**config.mk**
```make
export PLATFORM = asap7
export DESIGN_NAME = cosine_arbiter
export DESIGN_NICKNAME = d
export VERILOG_FILES = /design/src/rtl/cosine_arbiter.sv
export SDC_FILE = /design/constraint.sdc
export NUM_CORES = 1
export LEC_CHECK = 0
export ABC_AREA = 0
export BUFFER_PORTS_ARGS = -buffer_cell BUFx4_ASAP7_75t_R
export CORE_UTILIZATION = 35
export CORNER = BC
export CTS_CLUSTER_SIZE = 30
export DETAILED_ROUTE_END_ITERATION = 16
export MAX_ROUTING_LAYER = M5
export PLACE_DENSITY_LB_ADDON = 0.12
export SYNTH_ARGS = -nofsm -noshare
export SYNTH_HDL_FRONTEND = slang
export SYNTH_SLANG_ARGS = --single-unit
```
**constraint.sdc**
```tcl
# times in ps, capacitances in fF
create_clock -name clk -period 270 [get_ports clk]
set_input_delay 27 -clock clk [delete_from_list [all_inputs] [get_ports clk]]
set_output_delay 27 -clock clk [all_outputs]
set_load 0.5 [all_outputs]
```
**src/rtl/cosine_arbiter.sv**
```systemverilog
// Two-port round-robin front end for a shared combinational cosine core.
// Holds each operand for SETTLE_CYCLES edges before sampling the core output.
module cosine_arbiter #(
  parameter int SETTLE_CYCLES = 2
) (
  input  logic        clk,
  input  logic        reset,
  input  logic        req0_valid,
  input  logic [31:0] req0_angle,
  output logic        req0_ready,
  input  logic        req1_valid,
  input  logic [31:0] req1_angle,
  output logic        req1_ready,
  output logic        rsp0_valid,
  output logic [31:0] rsp0_result,
  output logic        rsp0_err,
  input  logic        rsp0_ready,
  output logic        rsp1_valid,
  output logic [31:0] rsp1_result,
  output logic        rsp1_err,
  input  logic        rsp1_ready,
  output logic [31:0] cos_angle,
  input  logic [31:0] cos_result,
  output logic        busy
);

  localparam int               CNT_W    = $clog2(SETTLE_CYCLES + 1);
  localparam logic [CNT_W-1:0] CNT_LAST = CNT_W'(SETTLE_CYCLES - 1);
  localparam logic [CNT_W-1:0] CNT_ONE  = CNT_W'(1);
  localparam logic [31:0]      QNAN     = 32'h7FC0_0000;

  typedef enum logic [1:0] {IDLE, SETTLE, RESP} state_t;

  state_t           state;
  logic             last_grant;
  logic             owner;
  logic [CNT_W-1:0] cnt;
  logic [31:0]      result;
  logic             err;

  logic        any_req;
  logic        grant;
  logic        rsp_taken;
  logic [31:0] grant_angle;
  logic        out_of_range;

  always_comb begin
    any_req = req0_valid | req1_valid;
    // On a tie the requester that did not win last time goes first.
    if (req0_valid && req1_valid) grant = ~last_grant;
    else                          grant = req1_valid;
    grant_angle  = grant ? req1_angle : req0_angle;
    // -0 is legal; exponent above 134 means >= 256, Inf or NaN.
    out_of_range = (grant_angle[31] && (|grant_angle[30:0])) ||
                   (grant_angle[30:23] > 8'd134);
    rsp_taken    = owner ? rsp1_ready : rsp0_ready;
  end

  assign req0_ready  = (state == IDLE) && any_req && !grant;
  assign req1_ready  = (state == IDLE) && any_req &&  grant;
  assign busy        = (state != IDLE);
  assign rsp0_result = result;
  assign rsp1_result = result;
  assign rsp0_err    = err;
  assign rsp1_err    = err;

  always_ff @(posedge clk) begin
    if (reset) begin
      state      <= IDLE;
      last_grant <= 1'b1;
      owner      <= 1'b0;
      cnt        <= '0;
      cos_angle  <= '0;
      result     <= '0;
      err        <= 1'b0;
      rsp0_valid <= 1'b0;
      rsp1_valid <= 1'b0;
    end else begin
      case (state)
        IDLE: begin
          if (any_req) begin
            owner      <= grant;
            last_grant <= grant;
            if (out_of_range) begin
              // Core operand is left untouched for illegal angles.
              result     <= QNAN;
              err        <= 1'b1;
              rsp0_valid <= ~grant;
              rsp1_valid <= grant;
              state      <= RESP;
            end else begin
              cos_angle <= grant_angle;
              cnt       <= '0;
              state     <= SETTLE;
            end
          end
        end
        SETTLE: begin
          cnt <= cnt + CNT_ONE;
          if (cnt == CNT_LAST) begin
            result     <= cos_result;
            err        <= 1'b0;
            rsp0_valid <= ~owner;
            rsp1_valid <= owner;
            state      <= RESP;
          end
        end
        RESP: begin
          if (rsp_taken) begin
            rsp0_valid <= 1'b0;
            rsp1_valid <= 1'b0;
            state      <= IDLE;
          end
        end
        default: state <= IDLE;
      endcase
    end
  end

endmodule

```
Yosys cells after proc, flatten, opt, wreduce, memory -nomap -nowiden. Index checks and enable logic that the tools add are counted.

Multiplexer cells: 28. Bitwise gates (word level): 5. Add/subtract/negate cells: 1. Equal/unequal tests: 8. $lt $le $gt $ge: 1. Reduce and logical (&&, ||, !) cells: 18.

Operator list (count): $mux W32 (4); $pmux W32 S2 (1); $reduce_or A31 Y1 (1); $mux W1 (12); $mux W2 (6); $ne A2 B2 Y1 const B (5); $reduce_and A3 Y1 (3); $gt A8 B8 Y1 const B (1); $pmux W1 S3 (2); $pmux W2 S3 (1); $logic_and A1 B1 Y1 (5); $reduce_and A5 Y1 (1); $eq A2 B1 Y1 const B (2); $not A1 Y1 (4); $pmux W2 S2 (1); $reduce_and A4 Y1 (1); $reduce_bool A2 Y1 (2); $reduce_bool A3 Y1 (1); $add A2 B1 Y2 const B (1); $eq A2 B2 Y1 const B (1); $logic_not A2 Y1 (1); $pmux W1 S2 (1); $reduce_and A2 Y1 (1); $logic_not A1 Y1 (1); other kinds (2) (2).

Word-level logic and storage cells: 70. Flip-flop bits (word level): 73.

Depth between registers and ports, before layout. Gate-level depths: netlist of run 1.

Depth in word-level cells: 9. Mapped depth: 10.

Worst setup path after synthesis of run 1. No wires, ideal clock.

Kind: flip-flop to flip-flop. From: register last_grant. To: register cos_angle[25]. Library setup time: 15.2 ps. Required time: 254.8 ps. Data arrival time: 211.2 ps. Cell stages (with the launch flop): 11. Path slack: 43.6 ps. Path buffers: 3. Period minus slack after synthesis: 226.4 ps. Cell sequence: DFFHQNx1 > INVx1 > AO21x1 > BUFx3 > NOR2x1 > OA222x2 > AO21x1 > BUFx6f > NAND2x2 > BUFx6f > OA211x2.

Longest elaborated chain between the ends: 8.

Ends and longest elaborated chain: start, declared (RTL line 35) `logic last_grant;`; start signal, assigned (RTL line 83) `last_grant <= grant;`; $not A1 Y1 * (RTL line 50) `if (req0_valid && req1_valid) grant = ~last_grant;`; $mux W1 * (RTL line 50); $mux W32 * (RTL line 52) `grant_angle = grant ? req1_angle : req0_angle;`; branches (longest 5 deep; another with $gt A8 B8 Y1); end signal, assigned (RTL line 92) `cos_angle <= grant_angle;`; end, declared (RTL line 22) `output logic [31:0] cos_angle,`.

Every way passes the cells marked *. A chain may end at the register's enable or synchronous reset.

Worst setup path in the final report of run 1.
From: register last_grant. To: register result[30] (netlist: rsp0_result[30]).

Longest elaborated chain between the ends: 8.

Ends and longest elaborated chain: $not A1 Y1 * (RTL line 50); $mux W1 * (RTL line 50); $mux W32 * (RTL line 52); branches (longest 2 deep; another with $gt A8 B8 Y1); $logic_or A1 B1 Y1 * (RTL line 54) `out_of_range = (grant_angle[31] && (|grant_angle[30:0])) ||`; $ne A2 B2 Y1 (no line) *; $reduce_and A4 Y1 (no line) *; end signal, assigned (RTL line 101) `result <= cos_result;`; end, declared (RTL line 38) `logic [31:0] result;`.

Marked as above.

==> results of run 1 <==
[worst max-delay path, stage by stage, from the launching register on]
cell      delay, ps
DFFHQNx1         46
INVx1            14
AO21x2           31
OR5x1            36
AOI221x1         11
AO21x1           33
AO21x1           20
BUFx6f           19
AOI211x1         25
[layout by cell type, fill, tap and decap left out, drive strengths merged]
cell type / netlist / layout
AND5: 23 / 23
AOI221: 4 / 4
OR4: 6 / 6
AO221: 1 / 1
AND3: 32 / 32
NOR2: 38 / 38
OA211: 6 / 6
BUF: 77 / 235
OR5: 8 / 8
OAI21: 28 / 28
OR3: 5 / 5
AO21: 44 / 44
OR2: 27 / 27
OA21: 5 / 5
OA222: 1 / 1
AOI211: 37 / 37
AO32: 2 / 2
AO211: 1 / 1
AOI21: 4 / 4
NAND2: 10 / 10
AND2: 11 / 11
AND4: 10 / 10
DFFHQN: 73 / 73
INV: 85 / 88
[cell type report]
cell class / count / area (µm²) / share of cell area [%]
multi-input cells: 303 / 33.0 / 38.6
repair buffers: 223 / 22.8 / 26.6
flip-flops and latches: 73 / 21.3 / 24.9
inverters: 85 / 3.75 / 4.38
well taps: 98 / 2.86 / 3.34
clock buffers: 12 / 1.66 / 1.94
clock inverters: 3 / 0.248 / 0.290
[final timing paths]
path                                       from         endpoint  slack [ps]  cells after the start
worst max register to register       last_grant  rsp0_result[30]          10                      8
worst max-delay path                 last_grant  rsp0_result[30]          10                      8
worst min register to register  rsp0_result[29]  rsp0_result[29]          41                      1
worst min-delay path              cos_result[4]   rsp0_result[4]           9                      3
[cells by family (layout without fill, tap and decap cells)]
group                  after synthesis  count (layout)  synth area share (%)
AOI/OAI and AO/OA                  133             133                  26.2
buffers and inverters              162             323                  15.5
DFF                                 73              73                  33.1
and+or+nand+nor                    170             170                  25.1
[synthesized netlist by cell type, types with 9 or more instances]
cell type,count,area [µm²]
INVx1,83,3.63
AND3x1,32,2.80
AND4x1,10,1.02
AO21x1,44,3.85
NOR2x1,37,3.24
OAI21x1,28,3.27
AOI211x1,37,6.47
AND5x1,23,2.68
DFFHQNx1,73,21.3
AND2x2,11,0.962
BUFx2,64,4.67
OR2x2,27,2.36
NAND2x1,9,0.787
[metal layers]
metal | vias to the layer above | GRT usage, %
M1 | 2124 | -
M2 | 2686 | 18.9
M3 | 338 | 15.3
M4 | 116 | 3.86
M5 | 0 | 3.73
M6 | 0 | -
M7 | - | -
[power breakdown]
part	internal, mW	switching, mW	leakage [nW]	total, mW
clock network	0.165	0.152	1.59	0.317
logic	0.227	0.195	39.0	0.423
registers	0.472	0.0298	11.9	0.502
total	0.865	0.377	52.4	1.24
[registers in the layout (all words and copies together) (netlist names)]
register     cells
rsp0_result     32
rsp0_err         1
cnt              2
last_grant       1
cos_angle       32
rsp0_valid       1
state            2
owner            1
rsp1_valid       1
==> impl_metrics.ini, run 1 <==
[clocking]
cts_buffers = 9
clk_pin_slew_ps = 19
cts_resized = 0
clockBufferDepth = 2
clk_latency_ps = 47
cts_hold_buf = 0
cts_tree = built
cts_setup_buffers = 0
htreeDepth = 3
cts_sinks = 73
cts_root_buf = BUFx4

[yosys]
yosysWarnings = 1
syn-num-nets = 640
synth-seq-cells = 73
syn_area_um2 = 64.3
synthCells = 538
yosysSeqAreaShare_pct = 33.1
ys_types = 30
synthArstFlopShare_pct = 0
postSynthAreaPerCell_um2 = 0.119
synthFlopType = DFFHQNx1

[drt]
route.m3.wl_um = 738
route.m4.wl_um = 164
totalWireLength_mm = 1.70
wl_per_cell_um = 2.14
drt.antenna.violating_nets = 0
wl_m2_um = 694
dr.pass1.iters = 4
vias_per_cell = 6.60
drtIter0Drc = 99
highest_layer = M5
vias = 5264
drc = 0

[global_routing]
grt_pass1_wl_mm = 2.65
overflow = 0
grt_max_degree = 67
grt_pass1_vias = 5253
grtUsageTotal_pct = 11.0

[final_layout]
num_antenna_cells = 0
design_area_um2 = 85.6
finalCoreUtilization_pct = 47.9
nets = 797
fill_cells = 956
syn_to_final_growth_pct = 33.2
drive_gt1_share_pct = 42.1
final_cells = 797

[floorplanning]
die_h_um = 15.6
initial_core_util_pct = 36.0
die_x_um = 15.6
coreArea_um2 = 179
placementRows = 49
ios = 205
dieArea_um2 = 242

[timing]
clock_skew_ps = 2.84
fmax_mhz = 3850
tightestPinTransition_ps = 129
slew_viol_final = 0
layout_setup_ws_ps = 10.5
rsz0062_at_grt = false
final_hold_viol_count = 0
setup_tns_ps = 0
slew-limit-headroom_pct = 59.6
fin_crit_ps = 260
whs_ps = 9.30
timing.final.crit_share_pct = 96.1
setup_viol = 0

[pwr]
ir_drop_v = 0.00444
leakage_nw = 52.4
p_total_mw = 1.24
powerDensity_nw_per_um2 = 14500

[setup_path]
cp_max_fo = 34
required_ps = 312
end_kind = register
start_kind = register
crit_type = register to register
worstPathArrival_ps = 302

[placement]
globalplace.congestion = 0.592
pre_cts_ws_ps = 8.51
hpwl_mm = 1.35
place_area_um2 = 83.7
port_buffers = 204
placed_cells = 782

[run_status]
status = completed

[worst_hold_path]
hold_class = input pin to register

[flow_run]
cap_viol_max_count = 0
Power figures use the tool's default switching activity.
==> run 2: changes to the inputs <==
--- a/config.mk
+++ b/config.mk
@@ -11,7 +11,6 @@
 export CORNER = BC
 export CTS_CLUSTER_SIZE = 30
 export DETAILED_ROUTE_END_ITERATION = 16
-export MAX_ROUTING_LAYER = M5
 export PLACE_DENSITY_LB_ADDON = 0.12
 export SYNTH_ARGS = -nofsm -noshare
 export SYNTH_HDL_FRONTEND = slang
==> run 2 against run 1 <==
Net effect: cell area up 0.19%; combinational power about the same; register-to-register slack about the same; critical path type unchanged; largest cell class unchanged; largest power group unchanged.
==> impl_metrics.ini, run 2 (same netlist as run 1, synthesis figures left out) <==
[run_status]
status = completed

[setup_path]
path_cells = INVx1 > AO21x2 > OR5x1 > AOI221x1 > AO21x1 > AO21x1 > BUFx6f > AOI211x1
required_ps = 312
critPathSlowestCell = DFFHQNx1
cp_slowest_stage_delay_ps = 46
worstPathArrival_ps = 302
cpMostUsedCell = AO21x1
cp_max_fo = 34
reg2reg_from = last_grant
r2r-end = rsp0_result[30]
end_kind = register
start_kind = register
ff2ff_path_depth = 8
crit_type = register to register
reg2reg_slack_ps = 10

[timing]
slew-limit-headroom_pct = 65.1
slew_viol_final = 0
fin_crit_ps = 260
rsz0062_at_grt = false
clock_skew_ps = 2.54
fmax_mhz = 3850
setup_tns_ps = 0
setup_viol = 0
timing.final.crit_share_pct = 96.3
final_hold_viol_count = 0
whs_ps = 9.15
tightestPinTransition_ps = 112

[clocking]
cts_hold_buf = 0
cts_root_buf = BUFx4
clk_latency_ps = 47
htreeDepth = 3
clk_pin_slew_ps = 20
cts_tree = built
cts_sinks = 73
clockBufferDepth = 2
cts_buffers = 9

[drt]
totalWireLength_mm = 1.71
wl_per_cell_um = 2.14
drtIter0Drc = 116
vias = 5301
vias_per_cell = 6.64
drt.antenna.violating_nets = 0
drc = 0
dr.pass1.iters = 4

[worst_hold_path]
hold_end = rsp0_result[10]
min-delay-start = cos_result[10]
min_path_cells = 3
hold_class = input pin to register

[global_routing]
grt_pass1_wl_mm = 2.68
overflow = 0
grt_pass1_vias = 5336
grt_max_degree = 67
grtUsageTotal_pct = 8.54

[final_layout]
nets = 797
syn_to_final_growth_pct = 33.4
layout_common_cells = 213 x BUFx4, 83 x INVx1, 73 x DFFHQNx1, 43 x AO21x1
drive_gt1_share_pct = 42.1
final_common_cell = BUFx4
num_antenna_cells = 0

[pwr]
p_total_mw = 1.26
ir_drop_v = 0.00376
leakage_nw = 52.6
powerDensity_nw_per_um2 = 14700

[placement]
port_buffers = 204
globalplace.congestion = 0.545
hpwl_mm = 1.33

[flow_run]
cap_viol_max_count = 0

[floorplanning]
die_x_um = 15.6
ios = 205
coreArea_um2 = 179
placementRows = 49
dieArea_um2 = 242
initial_core_util_pct = 36.0
die_h_um = 15.6
run 2: cell type report:
type | instances | area (µm²)
Clock buffer | 12 | 1.71
Clock inverter | 4 | 0.365
Fill cell | 949 | 92.9
Inverter | 85 | 3.75
Multi-Input combinational cell | 303 | 33.0
Sequential cell | 73 | 21.3
Tap cell | 98 | 2.86
Timing Repair Buffer | 223 | 22.8
run 2: timing repair:
item / in CTS / in global routing
setup buffers: 0 / 0
setup endpoints to repair: 0 / 10
gates resized for setup: 0 / 1
run 2: layer usage:
| metal | wire length [µm] | global-route usage, % |
|---|---|---|
| M7 | 0 | 0 |
| M4 | 188 | 3.98 |
| M6 | 0 | 0 |
| M2 | 666 | 18.7 |
| M5 | 106 | 3.81 |
| M3 | 747 | 15.5 |
run 2: power by group:
part | internal (mW) | switching (mW)
Combinational | 0.227 | 0.195
Sequential | 0.472 | 0.0296
Clock | 0.173 | 0.163
Total | 0.872 | 0.388
run 2: worst max path at each step:
stage | startpoint | endpoint | slack, ps | cells after the start
2_1_floorplan | last_grant | cos_angle[25] | 44 | 10
3_5_place_dp | last_grant | cos_angle[23] | 8 | 9
5_1_grt | last_grant | rsp0_result[30] | 6 | 8
3_3_place_gp | req1_angle[20] | rsp0_result[29] | 12 | 9
4_1_cts | last_grant | cos_angle[23] | 13 | 9
6_report | last_grant | rsp0_result[30] | 10 | 8
run 2: stage by stage:
stage / cells / cell area (µm²) / util [%] / worst slack (ps)
finish: 798 / 85.7 / 48.0 / 10.0
global route: 798 / 85.7 / 48.0 / 5.78
CTS: 798 / 85.7 / 48.0 / 12.9
detailed placement: 782 / 83.7 / 46.8 / 8.25
global placement: 782 / 83.7 / 46.8 / 12.0
floorplan: 538 / 64.3 / - / 43.6
run 2: critical path, delay by kind of cell, from the launching register on:
family / cells / cell delay, ps
flops: 1 / 46
compound gates: 5 / 121
simple gates: 1 / 36
buf+inv: 2 / 34
==> run 3: changes to the inputs <==
--- a/config.mk
+++ b/config.mk
@@ -7,7 +7,7 @@
 export LEC_CHECK = 0
 export ABC_AREA = 0
 export BUFFER_PORTS_ARGS = -buffer_cell BUFx4_ASAP7_75t_R
-export CORE_UTILIZATION = 35
+export CORE_UTILIZATION = 50
 export CORNER = BC
 export CTS_CLUSTER_SIZE = 30
 export DETAILED_ROUTE_END_ITERATION = 16
==> run 3 against run 2 <==
Net effect: global-route usage increased by 2.1 points; sequential power about the same; sequential share of layout area grew 0.11 points; critical endpoint is now rsp0_result[18].
==> impl_metrics.ini, run 3 (same netlist as run 1, synthesis figures left out) <==
[final_layout]
syn_to_final_growth_pct = 32.8
num_antenna_cells = 0
finalCoreUtilization_pct = 68.3
final_common_cell = BUFx4
layout_common_cells = 213 x BUFx4, 83 x INVx1, 73 x DFFHQNx1, 43 x AO21x1
area.sequential_um2 = 21.3
multi_input_area_um2 = 33.0
design_area_um2 = 85.4
final_cells = 781
drive_gt1_share_pct = 42.1
fill_cells = 692
nets = 798

[setup_path]
reg2reg_slack_ps = 17
cp_max_fo = 34
crit_type = register to register
start_kind = register
required_ps = 316
worstPathArrival_ps = 299
end_kind = register

[drt]
drc = 0
route.m4.wl_um = 166
dr.pass1.iters = 4
wl_per_cell_um = 1.99
wl_m2_um = 589
route.m3.wl_um = 689
vias = 5310
drtIter0Drc = 82
totalWireLength_mm = 1.55
vias_per_cell = 6.80
drt.antenna.violating_nets = 0

[pwr]
leakage_nw = 52.8
combPwrFrac_pct = 33.4
power_frac_seq_pct = 39.8
p_int_uw = 897
swShare_pct = 28.9
ir_drop_v = 0.00718
powerDensity_nw_per_um2 = 14800
p_total_mw = 1.26
p_sw_uw = 364
clkPwrFrac_pct = 26.8

[global_routing]
grtUsageTotal_pct = 10.6
grt_pass1_wl_mm = 2.45
overflow = 0
grt_max_degree = 67
grt_pass1_vias = 5181

[timing]
setup_tns_ps = 0
slew_viol_final = 0
timing.final.crit_share_pct = 93.7
clock_skew_ps = 2.53
final_hold_viol_count = 0
fin_crit_ps = 253
tightestPinTransition_ps = 122
slew-limit-headroom_pct = 61.7
rsz0062_at_grt = false
setup_viol = 0
fmax_mhz = 3950

[placement]
placed_cells = 767
hpwl_mm = 1.22
globalplace.congestion = 0.575
place_area_um2 = 83.3
port_buffers = 204

[floorplanning]
dieArea_um2 = 178
placementRows = 41
coreArea_um2 = 125
initial_core_util_pct = 51.4
die_h_um = 13.3
die_x_um = 13.3
ios = 205

[clocking]
clk_pin_slew_ps = 17
cts_hold_buf = 0
cts_resized = 0
cts_root_buf = BUFx4
cts_buffers = 9
htreeDepth = 3
clk_latency_ps = 47
cts_setup_buffers = 0
clockBufferDepth = 2
cts_tree = built
cts_sinks = 73

[flow_run]
cap_viol_max_count = 0

[worst_hold_path]
hold_class = input pin to register

[run_status]
status = completed
run 3: layout make-up:
cell class | instances | share of cell area [%]
multi-input cells | 303 | 38.7
clock buffers | 14 | 2.41
inverters | 85 | 4.39
flip-flops and latches | 73 | 24.9
well taps | 82 | 2.80
repair buffers | 224 | 26.8
run 3: worst max-delay path: stages, from the launching register on:
cell      delay (ps)
DFFHQNx1          45
INVx1             16
AO21x2            29
BUFx3             32
AOI21x1           10
AO21x1            32
AO21x1            25
BUFx6f            20
AO21x1            25
run 3: power by group through the flow:
stage	logic, mW	registers (mW)	clock network, mW
floorplan	0.271	0.512	0
detailed placement	0.422	0.517	0
CTS	0.423	0.502	0.340
global placement	0.420	0.517	0
global route	0.441	0.504	0.354
finish	0.421	0.502	0.338
run 3: final timing paths:
| kind | cells after the start | to | startpoint |
|---|---|---|---|
| setup / recovery | 8 | rsp0_result[18] | last_grant |
| setup reg to reg | 8 | rsp0_result[18] | last_grant |
| hold / removal | 3 | rsp0_result[7] | cos_result[7] |
| hold reg to reg | 1 | rsp0_err | rsp0_err |
run 3: layer usage:
metal  GRT usage, %  share of wire [%]  up-vias
M7                0                  0        -
M1                -                  -     2125
M6                0                  0        0
M3             19.0                 44      390
M4             4.72                 11      125
M5             5.19                6.9        0
M2             23.6                 38     2670
run 3: through the flow:
stage	worst slack (ps)	hold slack, ps
global placement	13.6	39.7
global route	10.7	7.47
detailed placement	7.99	40.0
floorplan	43.6	37.9
CTS	11.7	9.40
finish	17.0	11.3
